--- src/rtl/pll_rst_pkg.sv ---
// Shared types and defaults for the PLL-lock driven core reset sequencer.
package pll_rst_pkg;

  typedef enum logic [1:0] {
    WAIT_LOCK = 2'd0,
    STABILIZE = 2'd1,
    HOLD      = 2'd2,
    RUN       = 2'd3
  } rst_state_t;

  localparam int DEF_SYNC_STAGES    = 2;
  localparam int DEF_STABLE_CYCLES  = 1024;
  localparam int DEF_HOLD_CYCLES    = 16;
  localparam int DEF_TIMEOUT_CYCLES = 65536;
  localparam int RELOCK_W           = 8;

  // Width that holds (largest cycle count - 1) without wrapping; never below 1.
  function automatic int cnt_width(input int a, input int b, input int c);
    int m;
    m = a;
    if (b > m) m = b;
    if (c > m) m = c;
    return (m < 2) ? 1 : $clog2(m);
  endfunction

endpackage

--- src/rtl/sync_ff_chain.sv ---
// Multi-flop synchroniser for a single asynchronous level input.
module sync_ff_chain #(
  parameter int STAGES = 2
) (
  input  logic clk,
  input  logic rst_n,
  input  logic d,
  output logic q
);

  if (STAGES < 2) begin : g_bad_stages
    $error("sync_ff_chain: STAGES must be >= 2");
  end

  logic [STAGES-1:0] ff;

  always_ff @(posedge clk or negedge rst_n) begin
    if (!rst_n) begin
      ff <= '0;
    end else begin
      ff <= {ff[STAGES-2:0], d};
    end
  end

  assign q = ff[STAGES-1];

endmodule

--- src/rtl/pll_reset_sequencer.sv ---
// Holds the core in reset until PLL lock has been stable, then releases it;
// lock loss or a soft request in RUN puts the core back into reset.
module pll_reset_sequencer
  import pll_rst_pkg::*;
#(
  parameter int SYNC_STAGES    = DEF_SYNC_STAGES,
  parameter int STABLE_CYCLES  = DEF_STABLE_CYCLES,
  parameter int HOLD_CYCLES    = DEF_HOLD_CYCLES,
  parameter int TIMEOUT_CYCLES = DEF_TIMEOUT_CYCLES
) (
  input  logic                clk,
  input  logic                rst_n,
  input  logic                pll_lock,
  input  logic                soft_rst_req,
  output logic                core_rst_n,
  output logic                ready,
  output logic                lock_timeout,
  output logic [RELOCK_W-1:0] relock_count
);

  localparam int CNT_W = cnt_width(STABLE_CYCLES, HOLD_CYCLES, TIMEOUT_CYCLES);
  localparam logic [CNT_W-1:0] STABLE_LAST  = CNT_W'(STABLE_CYCLES - 1);
  localparam logic [CNT_W-1:0] HOLD_LAST    = CNT_W'(HOLD_CYCLES - 1);
  localparam logic [CNT_W-1:0] TIMEOUT_LAST = CNT_W'(TIMEOUT_CYCLES - 1);

  if (SYNC_STAGES < 2) begin : g_bad_sync
    $error("pll_reset_sequencer: SYNC_STAGES must be >= 2");
  end
  if (STABLE_CYCLES < 1) begin : g_bad_stable
    $error("pll_reset_sequencer: STABLE_CYCLES must be >= 1");
  end
  if (HOLD_CYCLES < 1) begin : g_bad_hold
    $error("pll_reset_sequencer: HOLD_CYCLES must be >= 1");
  end
  if (TIMEOUT_CYCLES < 1) begin : g_bad_timeout
    $error("pll_reset_sequencer: TIMEOUT_CYCLES must be >= 1");
  end

  logic             lock_s;
  rst_state_t       state;
  rst_state_t       state_nxt;
  logic [CNT_W-1:0] cnt;

  sync_ff_chain #(
    .STAGES(SYNC_STAGES)
  ) u_lock_sync (
    .clk  (clk),
    .rst_n(rst_n),
    .d    (pll_lock),
    .q    (lock_s)
  );

  // Lock loss always wins over a soft request; soft requests only act in RUN.
  always_comb begin
    state_nxt = state;
    case (state)
      WAIT_LOCK: if (lock_s) state_nxt = STABILIZE;
      STABILIZE: begin
        if (!lock_s)                 state_nxt = WAIT_LOCK;
        else if (cnt == STABLE_LAST) state_nxt = HOLD;
      end
      HOLD: begin
        if (!lock_s)               state_nxt = WAIT_LOCK;
        else if (cnt == HOLD_LAST) state_nxt = RUN;
      end
      RUN: begin
        if (!lock_s)          state_nxt = WAIT_LOCK;
        else if (soft_rst_req) state_nxt = HOLD;
      end
      default: state_nxt = WAIT_LOCK;
    endcase
  end

  always_ff @(posedge clk or negedge rst_n) begin
    if (!rst_n) begin
      state        <= WAIT_LOCK;
      cnt          <= '0;
      core_rst_n   <= 1'b0;
      ready        <= 1'b0;
      lock_timeout <= 1'b0;
      relock_count <= '0;
    end else begin
      state      <= state_nxt;
      core_rst_n <= (state_nxt == RUN);
      ready      <= (state_nxt == RUN);

      // Staying in STABILIZE/HOLD implies cnt is below its terminal value.
      if (state_nxt != state) begin
        cnt <= '0;
      end else if (state != RUN && !(state == WAIT_LOCK && cnt == TIMEOUT_LAST)) begin
        cnt <= cnt + 1'b1;
      end

      if (state == WAIT_LOCK && !lock_s && cnt == TIMEOUT_LAST) begin
        lock_timeout <= 1'b1;
      end

      if (state == RUN && !lock_s && relock_count != '1) begin
        relock_count <= relock_count + 1'b1;
      end
    end
  end

endmodule

--- config.mk ---
export PLATFORM = ihp-sg13g2
export DESIGN_NAME = pll_reset_sequencer
export DESIGN_NICKNAME = d
export VERILOG_FILES = /design/src/rtl/pll_rst_pkg.sv /design/src/rtl/sync_ff_chain.sv /design/src/rtl/pll_reset_sequencer.sv
export SDC_FILE = /design/constraint.sdc
export NUM_CORES = 1
export LEC_CHECK = 0
export BUFFER_PORTS_ARGS = -buffer_cell sg13g2_buf_2
export CORE_AREA = 20 20 96 99
export DETAILED_ROUTE_END_ITERATION = 8
export DIE_AREA = 0 0 116 119
export GPL_TIMING_DRIVEN = 0
export PLACE_DENSITY = 0.79
export SLEW_MARGIN = 20
export SYNTH_ARGS = -nofsm -noshare
export SYNTH_HDL_FRONTEND = slang
export SYNTH_SLANG_ARGS = --single-unit
--- constraint.sdc ---
create_clock -name clk -period 1.6 [get_ports clk]
set_clock_uncertainty 0.2 [all_clocks]
set_input_delay 0.32 -clock clk [delete_from_list [all_inputs] [get_ports clk]]
set_output_delay 0.32 -clock clk [all_outputs]
set_load 0.005 [all_outputs]
Word level (Yosys, flattened, before mapping)
Cells that the tools add are included.
Widths: inputs -> output; s select.
- $add $sub $neg: 2
- $mul: 0
- div/mod/pow operators: 0
- magnitude comparators: 0
- eq/ne operators: 10
- shift operators: 0
- muxes and demuxes: 10
- bitwise operators: 0
- reduce and logical (&&, ||, !) cells: 10
- operators by type and width (cell ; count):
    $mux 16 ; 2
    $add 16x1->16 const B ; 1
    $eq 16x10->1 const B ; 1
    $eq 16x16->1 const B ; 1
    $eq 16x4->1 const B ; 1
    $mux 2 ; 7
    $add 8x1->8 const B ; 1
    $ne 8x8->1 const B ; 1
    $pmux 2 s4 ; 1
    $eq 2x2->1 const B ; 3
    $logic_and 1x1->1 ; 6
    $eq 2x1->1 const B ; 1
    $logic_not 1->1 ; 2
    $logic_not 2->1 ; 1
    $ne 2x2->1 ; 1
    $ne 2x2->1 const B ; 1
    $reduce_bool 2->1 ; 1
- bits in registers: 30
- latch bits: 0
- bits in writable memories: 0
- memory bits (read-only): 0
- input bits: 4
- output and inout bits: 11
- word-level logic and storage cells: 38
- memories kept: 0

Longest topological paths before layout
Gate-level depths: netlist (run 1).
- depth after elaboration: 6
- depth in mapped cells: 8
- depth with buffers taken out: 5

Hierarchy
Synthesis (run 1) repeated with hierarchy kept, for this count alone.
- cells, all modules: 157
- area, all modules: 2725.2 µm²
- by module, submodules not included (module ; times used ; cells each ; area an instance (µm²) ; sequential area each (µm²)):
    pll_reset_sequencer ; 1 ; 155 ; 2627.2 ; 1371.7
    sync_ff_chain ; 1 ; 2 ; 98.0 ; 98.0

Worst setup path after synthesis (run 1)
Ideal clock, no wire load.
- path type: reg-to-reg
- start point: register cnt[6]
- end point: register cnt[12]
- library setup time: 120 ps
- arrival time: 1066 ps
- slack: 213 ps
- stages on the path, launching flop included: 6
- cell sequence: dfrbpq_1 > nand4_1 > nor4_2 > nand4_1 > xor2_1 > nor2_2
- word-level cells in the longest chain between the ends: 6
- elaborated cells on any way between the ends: 16
- those cells by class: 1 x add/sub; 4 x eq/ne; 7 x mux; 4 x reduce/logical
- RTL lines (element ; RTL line ; RTL):
    start, declared ; pll_reset_sequencer.sv:42 ; logic [CNT_W-1:0] cnt;
    start signal, assigned ; pll_reset_sequencer.sv:91 ; cnt <= cnt + 1'b1;
    $eq 16x4->1 or $eq 16x10->1 (tied branches) ; pll_reset_sequencer.sv:64, pll_reset_sequencer.sv:60 ;
    $mux 2, on equally long branches ; pll_reset_sequencer.sv:64, pll_reset_sequencer.sv:60 ;
    $mux 2, on equally long branches ; pll_reset_sequencer.sv:63, pll_reset_sequencer.sv:59 ;
    $pmux 2 s4 ; pll_reset_sequencer.sv:56 ; case (state)
    $ne 2x2->1 ; pll_reset_sequencer.sv:88 ; if (state_nxt != state) begin
    $mux 16 or $reduce_bool 2->1 (tied branches) ; - ;
Parallel ways exist; a longest one is shown, timed or not. The select of a mux whose other input is x is not followed.
A chain may end at the register's enable or synchronous reset.

Worst setup path after layout (run 1)
- start point: register state[1]
- end point: register cnt[9]
- word-level cells in the longest chain between the ends: 5
- elaborated cells on any way between the ends: 19
- those cells by class: 5 x eq/ne; 9 x mux; 5 x reduce/logical
- RTL lines (element ; RTL line ; RTL):
    start, declared ; pll_reset_sequencer.sv:40 ; rst_state_t state;
    start signal, assigned ; pll_reset_sequencer.sv:83 ; state <= state_nxt;
    $mux 2, or another cell as far along ; pll_reset_sequencer.sv:68 ; else if (soft_rst_req) state_nxt = HOLD;
    $mux 2, or another cell as far along ; pll_reset_sequencer.sv:67 ; if (!lock_s) state_nxt = WAIT_LOCK;
    $pmux 2 s4 or $logic_not 1->1 (tied branches) ; pll_reset_sequencer.sv:56, pll_reset_sequencer.sv:90 ;
    $ne 2x2->1 or $logic_and 1x1->1 (tied branches) ; pll_reset_sequencer.sv:88, pll_reset_sequencer.sv:90 ;
    $mux 16 or $reduce_bool 2->1 (tied branches) ; - ;
Parallel ways exist; a longest one is shown, timed or not.

==> impl_metrics.json, run 1 <==
{
  "outcome": "completed",
  "crit_required_ps": 1490,
  "maxSlewHeadroom_pct": 91.0,
  "drv_fanout": 0,
  "drt_wl_total_um": 4750,
  "finalHoldViolCount": 0,
  "die-width_um": 116,
  "clock_path_buffers": 2,
  "endpoint_kind": "flip-flop",
  "drt_iter0_markers": 94,
  "clk_latency_ps": 220,
  "die_h_um": 119,
  "place_congestion": 0.484,
  "wire_per_inst_um": 23.0,
  "power_leakage_uw": 0.169,
  "syn_nets": 160,
  "gr-total-overflow": 0,
  "cts_buffers": 9,
  "cts_max_level": 3,
  "crit_type": "reg2reg",
  "coreArea_um2": 5730,
  "port_buffers": 14,
  "cts.sinks": 30,
  "layout_worst_path_cycle_share_pct": 97.8,
  "dpl.cell_count": 178,
  "antenna_found_initial": 0,
  "ys_types": 31,
  "num_vias": 1301,
  "die-area_um2": 13800,
  "viasPerCell": 6.32,
  "taps": 0,
  "max_freq_ghz": 0.639,
  "drive_above_1_share_pct": 19.9,
  "synthCells": 156,
  "maxSlewViolCount": 0,
  "first_pass_iters": 4,
  "setup_viol": 0,
  "syn_area_um2": 2760,
  "crit_arrival_ps": 1450,
  "max-cap-violations": 0,
  "grt_max_degree": 9,
  "drc": 0,
  "power_density_nw_per_um2": 446,
  "dp_hpwl_um": 3320,
  "grt_usage_pct": 4.90,
  "nets": 210,
  "cts_root_buf": "buf_4",
  "areaGrowthSynthToFinish_pct": 18.4,
  "start_util_pct": 48.2,
  "start_kind": "flip-flop",
  "worstMarginPinSlew_ps": 224,
  "rows": 20,
  "cp_max_fo": 8,
  "hold_class": "reg2reg",
  "clk_pin_slew_ps": 40,
  "drtAntennaViolNets": 0,
  "peakVddDrop_v": 0.00246,
  "diodes": 0,
  "min_period_ps": 1560,
  "synth.avg_cell_area_um2": 17.7,
  "final.setup.tns_ps": 0,
  "ys_warn_count": 1,
  "grt_pass1_wl_um": 7370,
  "finalNonFillerCells": 206,
  "num_io_pins": 15,
  "cts_tree": "done",
  "ys_seq_elements": 30,
  "yosysSeqAreaShare_pct": 53.2,
  "grt_pass1_vias": 1212
}
-- sequential cells by signal, summed over array words and instances, names as in the netlist --
signal	count
cnt	16
ready	1
state	2
relock_count	8
u_lock_sync.ff	2
lock_timeout	1
-- metrics by stage --
| stage | hold WS [ps] | cell area, um^2 | util [%] | total power, uW | worst slack, ps |
|---|---|---|---|---|---|
| after CTS | 97.9 | 3160 | 55.1 | 1470 | 16.7 |
| final | 94.6 | 3270 | 57.1 | 1460 | 35.5 |
| after global routing | 118 | 3270 | 57.1 | 1510 | -41.4 |
| after global placement | -15.6 | 2890 | 50.4 | 1080 | 76.2 |
| after detailed placement | -13.1 | 2950 | 51.4 | 1080 | -178 |
| after floorplan | -16.4 | 2760 | - | 1060 | 213 |
-- power by group --
group	total, uW	switching, uW	internal, uW
registers	1030	6.61	1020
logic	48.7	25.9	22.7
clock network	383	174	209
-- logic make-up after synthesis --
family	share of synthesized area [%]
and+or+nand+nor	27.2
DFF	53.2
AOI/OAI and AO/OA	8.40
xor gates and xnor gates	6.83
buffers and inverters	3.68
muxes	0.657
-- cells in the final DEF (no fill, tap or decap), types with 3 or more instances in the layout --
| cell type | instances |
|---|---|
| nand2_1 | 7 |
| nor4_1 | 3 |
| buf_4 | 11 |
| or3_1 | 3 |
| inv_1 | 10 |
| and2_1 | 5 |
| and4_1 | 6 |
| a21oi_1 | 10 |
| buf_1 | 20 |
| dfrbpq_1 | 30 |
| nand3_1 | 9 |
| xnor2_1 | 9 |
| nand2b_1 | 5 |
| nor2_1 | 13 |
| nor2b_1 | 3 |
| buf_2 | 19 |
| xor2_1 | 4 |
| nand4_1 | 6 |
| o21ai_1 | 10 |
-- final timing paths --
kind                                    to       startpoint  slack [ps]  cells after the start
min reg2reg                relock_count[3]  relock_count[3]          90                      1
max in group asynchronous            ready            rst_n         680                      3
min                        relock_count[3]  relock_count[3]          90                      1
max                                 cnt[9]         state[1]          40                     10
max reg2reg                         cnt[9]         state[1]          40                     10
min in group asynchronous  relock_count[4]            rst_n         230                      2
-- synth_stat cells, drive strengths merged --
master | n | area (um^2)
a21o | 2 | 25.4
a21oi | 10 | 90.7
a221oi | 1 | 14.5
a22oi | 1 | 10.8
and2 | 5 | 45.4
and4 | 6 | 87.1
buf | 5 | 58.1
dfrbpq | 30 | 1470
inv | 8 | 43.5
mux2 | 1 | 18.1
nand2 | 8 | 58.1
nand2b | 5 | 45.4
nand3 | 9 | 81.6
nand3b | 2 | 25.4
nand4 | 6 | 65.3
nor2 | 15 | 116
nor2b | 3 | 27.2
nor3 | 4 | 43.5
nor4 | 5 | 65.3
o21ai | 10 | 90.7
or2 | 1 | 10.9
or3 | 5 | 67.1
or4 | 1 | 14.5
xnor2 | 9 | 131
xor2 | 4 | 58.1
-- timing repair --
item                                   in CTS  in global routing
hold buffers                                2                  0
endpoints found under the hold margin       2                  0
setup buffers                               4                 11
pin swaps                                   1                  6
gates resized for setup                     3                  5
setup endpoints to repair                   9                 14
-- worst max-delay path, stage by stage (launching register included) --
cell and delay [ps]:
dfrbpq_1 170, buf_2 70, buf_2 120, nand2b_1 130, nor4_2 160, nand3b_1 140
a22oi_1 100, buf_4 120, buf_8 70, buf_4 110, a21oi_1 40
-- area by class of cell --
type	instances	area [um^2]
fillers	316	2460
flip-flops and latches	30	1470
inverters	8	43.5
clock inverters	2	10.9
multi-input cells	113	1210
plain buffers	5	63.5
repair buffers	39	339
clock buffers	9	131
-- metal layers --
layer   share of wire (%)  wire length (um)  vias up  global-route usage (%)
Metal1                  -                 -      673                       -
Metal2                 56              2660      575                    13.8
Metal3                 38              1800       53                    6.70
Metal4                6.2               293        0                   0.212
Metal5                  0                 0        -                       0
No activity file was read; power rests on OpenSTA's default activity.
==> run 2, diff against run 1 <==
- PLACE_DENSITY: 0.79 -> 0.82
- clock period: 1.6 -> 1.3 ns (I/O delays scaled with it)
==> impl_metrics.json, run 2 (synthesized netlist as in run 1, its figures left out) <==
{
  "crit_type": "reg2reg",
  "grt_pass1_vias": 1371,
  "first_pass_iters": 4,
  "cts_max_level": 3,
  "most-common-layout-cells": "buf_1, dfrbpq_1, buf_2",
  "top_layer": "Metal4",
  "min_period_ps": 1510,
  "outcome": "finished, violations left",
  "die_h_um": 119,
  "taps": 0,
  "comb_power_share_pct": 4.5,
  "cts_tree": "done",
  "crit_chain": "nand4_1 -> buf_2 -> buf_8 -> buf_1 -> nand2b_1 -> a21o_1 -> buf_8 -> or3_2 -> a21oi_2",
  "finalHoldViolCount": 0,
  "place_congestion": 0.492,
  "layout_worst_path_cycle_share_pct": 116,
  "power_leakage_uw": 0.159,
  "drt_wl_total_um": 5560,
  "grt_max_degree": 9,
  "switching_power_uw": 283,
  "viasPerCell": 6.26,
  "endpoint_kind": "flip-flop",
  "drc": 0,
  "design_area_um2": 3600,
  "die-width_um": 116,
  "maxSlewHeadroom_pct": 90.8,
  "setup_viol": 18,
  "start_kind": "flip-flop",
  "cts_root_buf": "buf_4",
  "cp_max_fo": 8,
  "clk_pin_slew_ps": 40,
  "wl_metal2_um": 3280,
  "areaGrowthSynthToFinish_pct": 30.2,
  "route.metal4.wl_um": 216,
  "clock_path_buffers": 2,
  "max-cap-violations": 0,
  "final.setup.tns_ps": -3130,
  "clk_latency_ps": 220,
  "worstMarginPinSlew_ps": 230,
  "p_sw_share_pct": 15.2,
  "num_io_pins": 15,
  "cts.sinks": 30,
  "crit_arrival_ps": 1410,
  "crit_required_ps": 1200,
  "peakVddDrop_v": 0.00791,
  "grt_setup_unrepaired": "true",
  "drtAntennaViolNets": 0,
  "maxSlewViolCount": 0,
  "power_density_nw_per_um2": 519,
  "num_vias": 1395,
  "grt_pass1_wl_um": 8680,
  "placedInstanceArea_um2": 2970,
  "largest_register_ffs": 16,
  "final_util_pct": 62.8,
  "pre_cts_ws_ps": -494,
  "top_regs": "cnt (16), relock_count (8)",
  "dp_hpwl_um": 3350,
  "nets": 224,
  "diodes": 0,
  "final_common_cell": "buf_1",
  "max_freq_ghz": 0.661,
  "regMostFlops": "cnt",
  "rows": 20,
  "violations": "setup timing",
  "drive_above_1_share_pct": 31.8,
  "antenna_found_initial": 0,
  "p_int_uw": 1580,
  "slowest_stage": "dfrbpq_1",
  "cp_slowest_stage_delay_ps": 190,
  "wire_per_inst_um": 24.9,
  "metal3_length_um": 2070,
  "die-area_um2": 13800,
  "hold_class": "reg2reg",
  "gr-total-overflow": 0,
  "cp_common_cell": "buf_8",
  "timing.final.ws_setup_ps": -212,
  "port_buffers": 14,
  "coreArea_um2": 5730,
  "grt_usage_pct": 5.74,
  "cts_buffers": 9,
  "start_util_pct": 48.2,
  "drt_iter0_markers": 118,
  "drv_fanout": 0,
  "seq_power_share_pct": 67.9,
  "power.share.clock_pct": 27.6
}
-- run 2: worst max-delay path: cells and delay by family (launching register included) --
kind / cells / cell delay [ps]
and+or+nand+nor: 3 / 430
buffers and inverters: 4 / 370
AOI/OAI and AO/OA: 2 / 210
DFF: 1 / 190
-- run 2: final timing paths --
path	from	end	slack, ps	depth (start not counted)
min reg2reg	u_lock_sync.ff[0]	u_lock_sync.ff[1]	20	0
max reg2reg	cnt[2]	cnt[6]	-210	9
min in group asynchronous	rst_n	relock_count[4]	140	2
max	cnt[2]	cnt[6]	-210	9
min	u_lock_sync.ff[0]	u_lock_sync.ff[1]	20	0
max in group asynchronous	rst_n	relock_count[2]	210	4
-- run 2: power groups by stage --
stage	Sequential (uW)	Clock (uW)	Combinational, uW
3_3_place_gp	1280	0	45.3
3_5_place_dp	1280	0	52.9
4_1_cts	1270	530	77.7
6_report	1270	516	83.5
5_1_grt	1270	574	89.2
2_1_floorplan	1280	0	27.4
-- run 2: layer usage --
metal   GRT usage [%]  vias up
Metal1              -      708
Metal2           16.9      646
Metal4              0        0
Metal5              0        -
Metal3           7.49       41
-- run 2: final cells by class --
type / count / area [um^2]
clock inverters: 2 / 10.9
repair buffers: 54 / 557
plain buffers: 4 / 54.4
clock buffers: 12 / 152
flip-flops and latches: 30 / 1480
multi-input cells: 113 / 1300
fillers: 274 / 2140
inverters: 8 / 43.5
-- run 2: repair_timing --
item	in CTS	in global routing
pin swaps	26	12
setup buffers	32	6
endpoints found under the setup margin	25	25
hold buffers	1	0
cloned	0	0
resized for setup	31	13
hold endpoints to repair	1	0
-- run 2: stage by stage --
step                      power (uW)  std cells  hold slack (ps)
after global placement          1320        170            -14.7
after global routing            1930        223             22.5
after CTS                       1870        219             16.9
final                           1870        223             18.8
after floorplan                 1310        156            -16.4
after detailed placement        1330        178            -6.18
==> run 3, diff against run 2 <==
- PLACE_DENSITY: 0.82 -> 0.79
- clock period: 1.3 -> 1.95 ns (I/O delays scaled with it)
==> impl_metrics.json, run 3 (synthesized netlist as in run 1, its figures left out) <==
{
  "grt_use_metal3_pct": 6.67,
  "cts_tree": "done",
  "seq_area_um2": 1470,
  "wire_per_inst_um": 23.2,
  "drc": 0,
  "finalHoldViolCount": 0,
  "reg2reg_to": "cnt[9]",
  "largest_register_ffs": 16,
  "crit_type": "reg2reg",
  "cts.sinks": 30,
  "gr-total-overflow": 0,
  "drt_wl_total_um": 4500,
  "rows": 20,
  "worstSetupStartpoint": "cnt[0]",
  "max_freq_ghz": 0.548,
  "coreArea_um2": 5730,
  "final_util_pct": 54.8,
  "drv_fanout": 0,
  "finalNonFillerCells": 194,
  "clock_path_buffers": 2,
  "cts_max_level": 3,
  "endpoint_kind": "flip-flop",
  "crit_required_ps": 1840,
  "finalPower_uw": 1190,
  "max-cap-violations": 0,
  "num_io_pins": 15,
  "regMostFlops": "cnt",
  "ctsResizeCount": 0,
  "power_density_nw_per_um2": 380,
  "final_common_cell": "dfrbpq_1",
  "setup_viol": 0,
  "grt_max_degree": 9,
  "crit_chain": "nand4_1 -> nor4_1 -> nand3b_1 -> a22oi_1 -> buf_2 -> buf_8 -> buf_1 -> a21oi_1",
  "slowest_stage": "nand4_1",
  "viasPerCell": 6.39,
  "dpl.cell_count": 178,
  "hold_class": "in2reg",
  "num_vias": 1239,
  "metal4_usage_pct": 0.106,
  "first_pass_iters": 4,
  "nets": 198,
  "drt_iter0_markers": 101,
  "die_h_um": 119,
  "grt_use_metal2_pct": 13.2,
  "r2r_cells": 8,
  "clk_pin_slew_ps": 40,
  "fillers": 326,
  "die-area_um2": 13800,
  "busiest_layer": "Metal2",
  "drtAntennaViolNets": 0,
  "clk_latency_ps": 220,
  "min_period_ps": 1820,
  "grt_pass1_vias": 1183,
  "worstMarginPinSlew_ps": 361,
  "cts_buffers": 9,
  "endpoint": "cnt[9]",
  "grt_pass1_wl_um": 7150,
  "diodes": 0,
  "maxSlewViolCount": 0,
  "antenna_found_initial": 0,
  "dp_hpwl_um": 3320,
  "cp_max_fo": 8,
  "die-width_um": 116,
  "power_leakage_uw": 0.175,
  "design_area_um2": 3140,
  "start_kind": "flip-flop",
  "drive_above_1_share_pct": 18.0,
  "r2r_slack_ps": 130,
  "outcome": "completed",
  "start_util_pct": 48.2,
  "r2r-start": "cnt[0]",
  "place_congestion": 0.484,
  "port_buffers": 14,
  "peakVddDrop_v": 0.00421,
  "hold_start": "pll_lock",
  "cts_root_buf": "buf_4",
  "taps": 0,
  "most-common-layout-cells": "dfrbpq_1, buf_2, nor2_1",
  "grt_usage_pct": 4.76,
  "layout_worst_path_cycle_share_pct": 93.5,
  "placedInstanceArea_um2": 2950,
  "cp_slowest_stage_delay_ps": 300,
  "crit_arrival_ps": 1710,
  "maxSlewHeadroom_pct": 85.6,
  "multi_input_area_um2": 1190,
  "areaGrowthSynthToFinish_pct": 13.7,
  "top_regs": "cnt (16), relock_count (8)"
}
## run 3: cell count changes in the layout (fill, tap and decap cells not counted), moves of 4 or more
| cell | delta |
|---|---|
| dfrbpq_2 | -7 |
| buf_2 | -4 |
| a21oi_2 | -6 |
| dfrbpq_1 | +7 |
| nor2_1 | +5 |
| buf_8 | -5 |
| a21oi_1 | +6 |
| nor2_2 | -5 |
| buf_1 | -19 |
## run 3: worst max-delay path: cells and delay by family (launching register included)
kind	cells	cell delay, ps
simple gates	3	680
buf+inv	3	420
flops	1	210
compound gates	2	190
## run 3: where the power goes
group	internal (uW)	switching (uW)	total, uW
clock	171	143	314
sequential	839	5.08	844
combinational	15.0	20.7	35.8
total	1030	168	1190
## run 3: routing by layer
metal	part of all wire (%)	routed length, um
Metal5	0	0
Metal4	3.2	142
Metal3	39	1750
Metal2	58	2600
## run 3: area by class of cell
cell class	instances	area share [%]
Sequential cell	30	46.8
Multi-Input combinational cell	113	37.9
Timing Repair Buffer	27	7.56
Clock buffer	9	4.16
Buffer	5	1.85
Inverter	8	1.39
Clock inverter	2	0.346
## run 3: repair_timing
item,in CTS,in global routing
endpoints found under the hold margin,1,0
setup buffers,0,4
hold buffers,1,0
setup endpoints to repair,0,2
## run 3: through the flow
step	TNS [ps]	hold WS (ps)	setup WS [ps]
global placement	0	-15.6	426
CTS	0	52.2	152
detailed placement	0	-13.1	172
global route	-40.3	39.4	-15.1
finish	0	61.0	127
floorplan	0	-16.4	563
## run 3: how the worst min path moves through the flow
stage | end | slack (ps) | cells past startpoint
2_1_floorplan | u_lock_sync.ff[1] | -20 | 0
3_3_place_gp | u_lock_sync.ff[1] | -20 | 0
3_5_place_dp | u_lock_sync.ff[1] | -10 | 0
4_1_cts | u_lock_sync.ff[0] | 50 | 1
5_1_grt | u_lock_sync.ff[0] | 40 | 1
6_report | u_lock_sync.ff[0] | 60 | 1
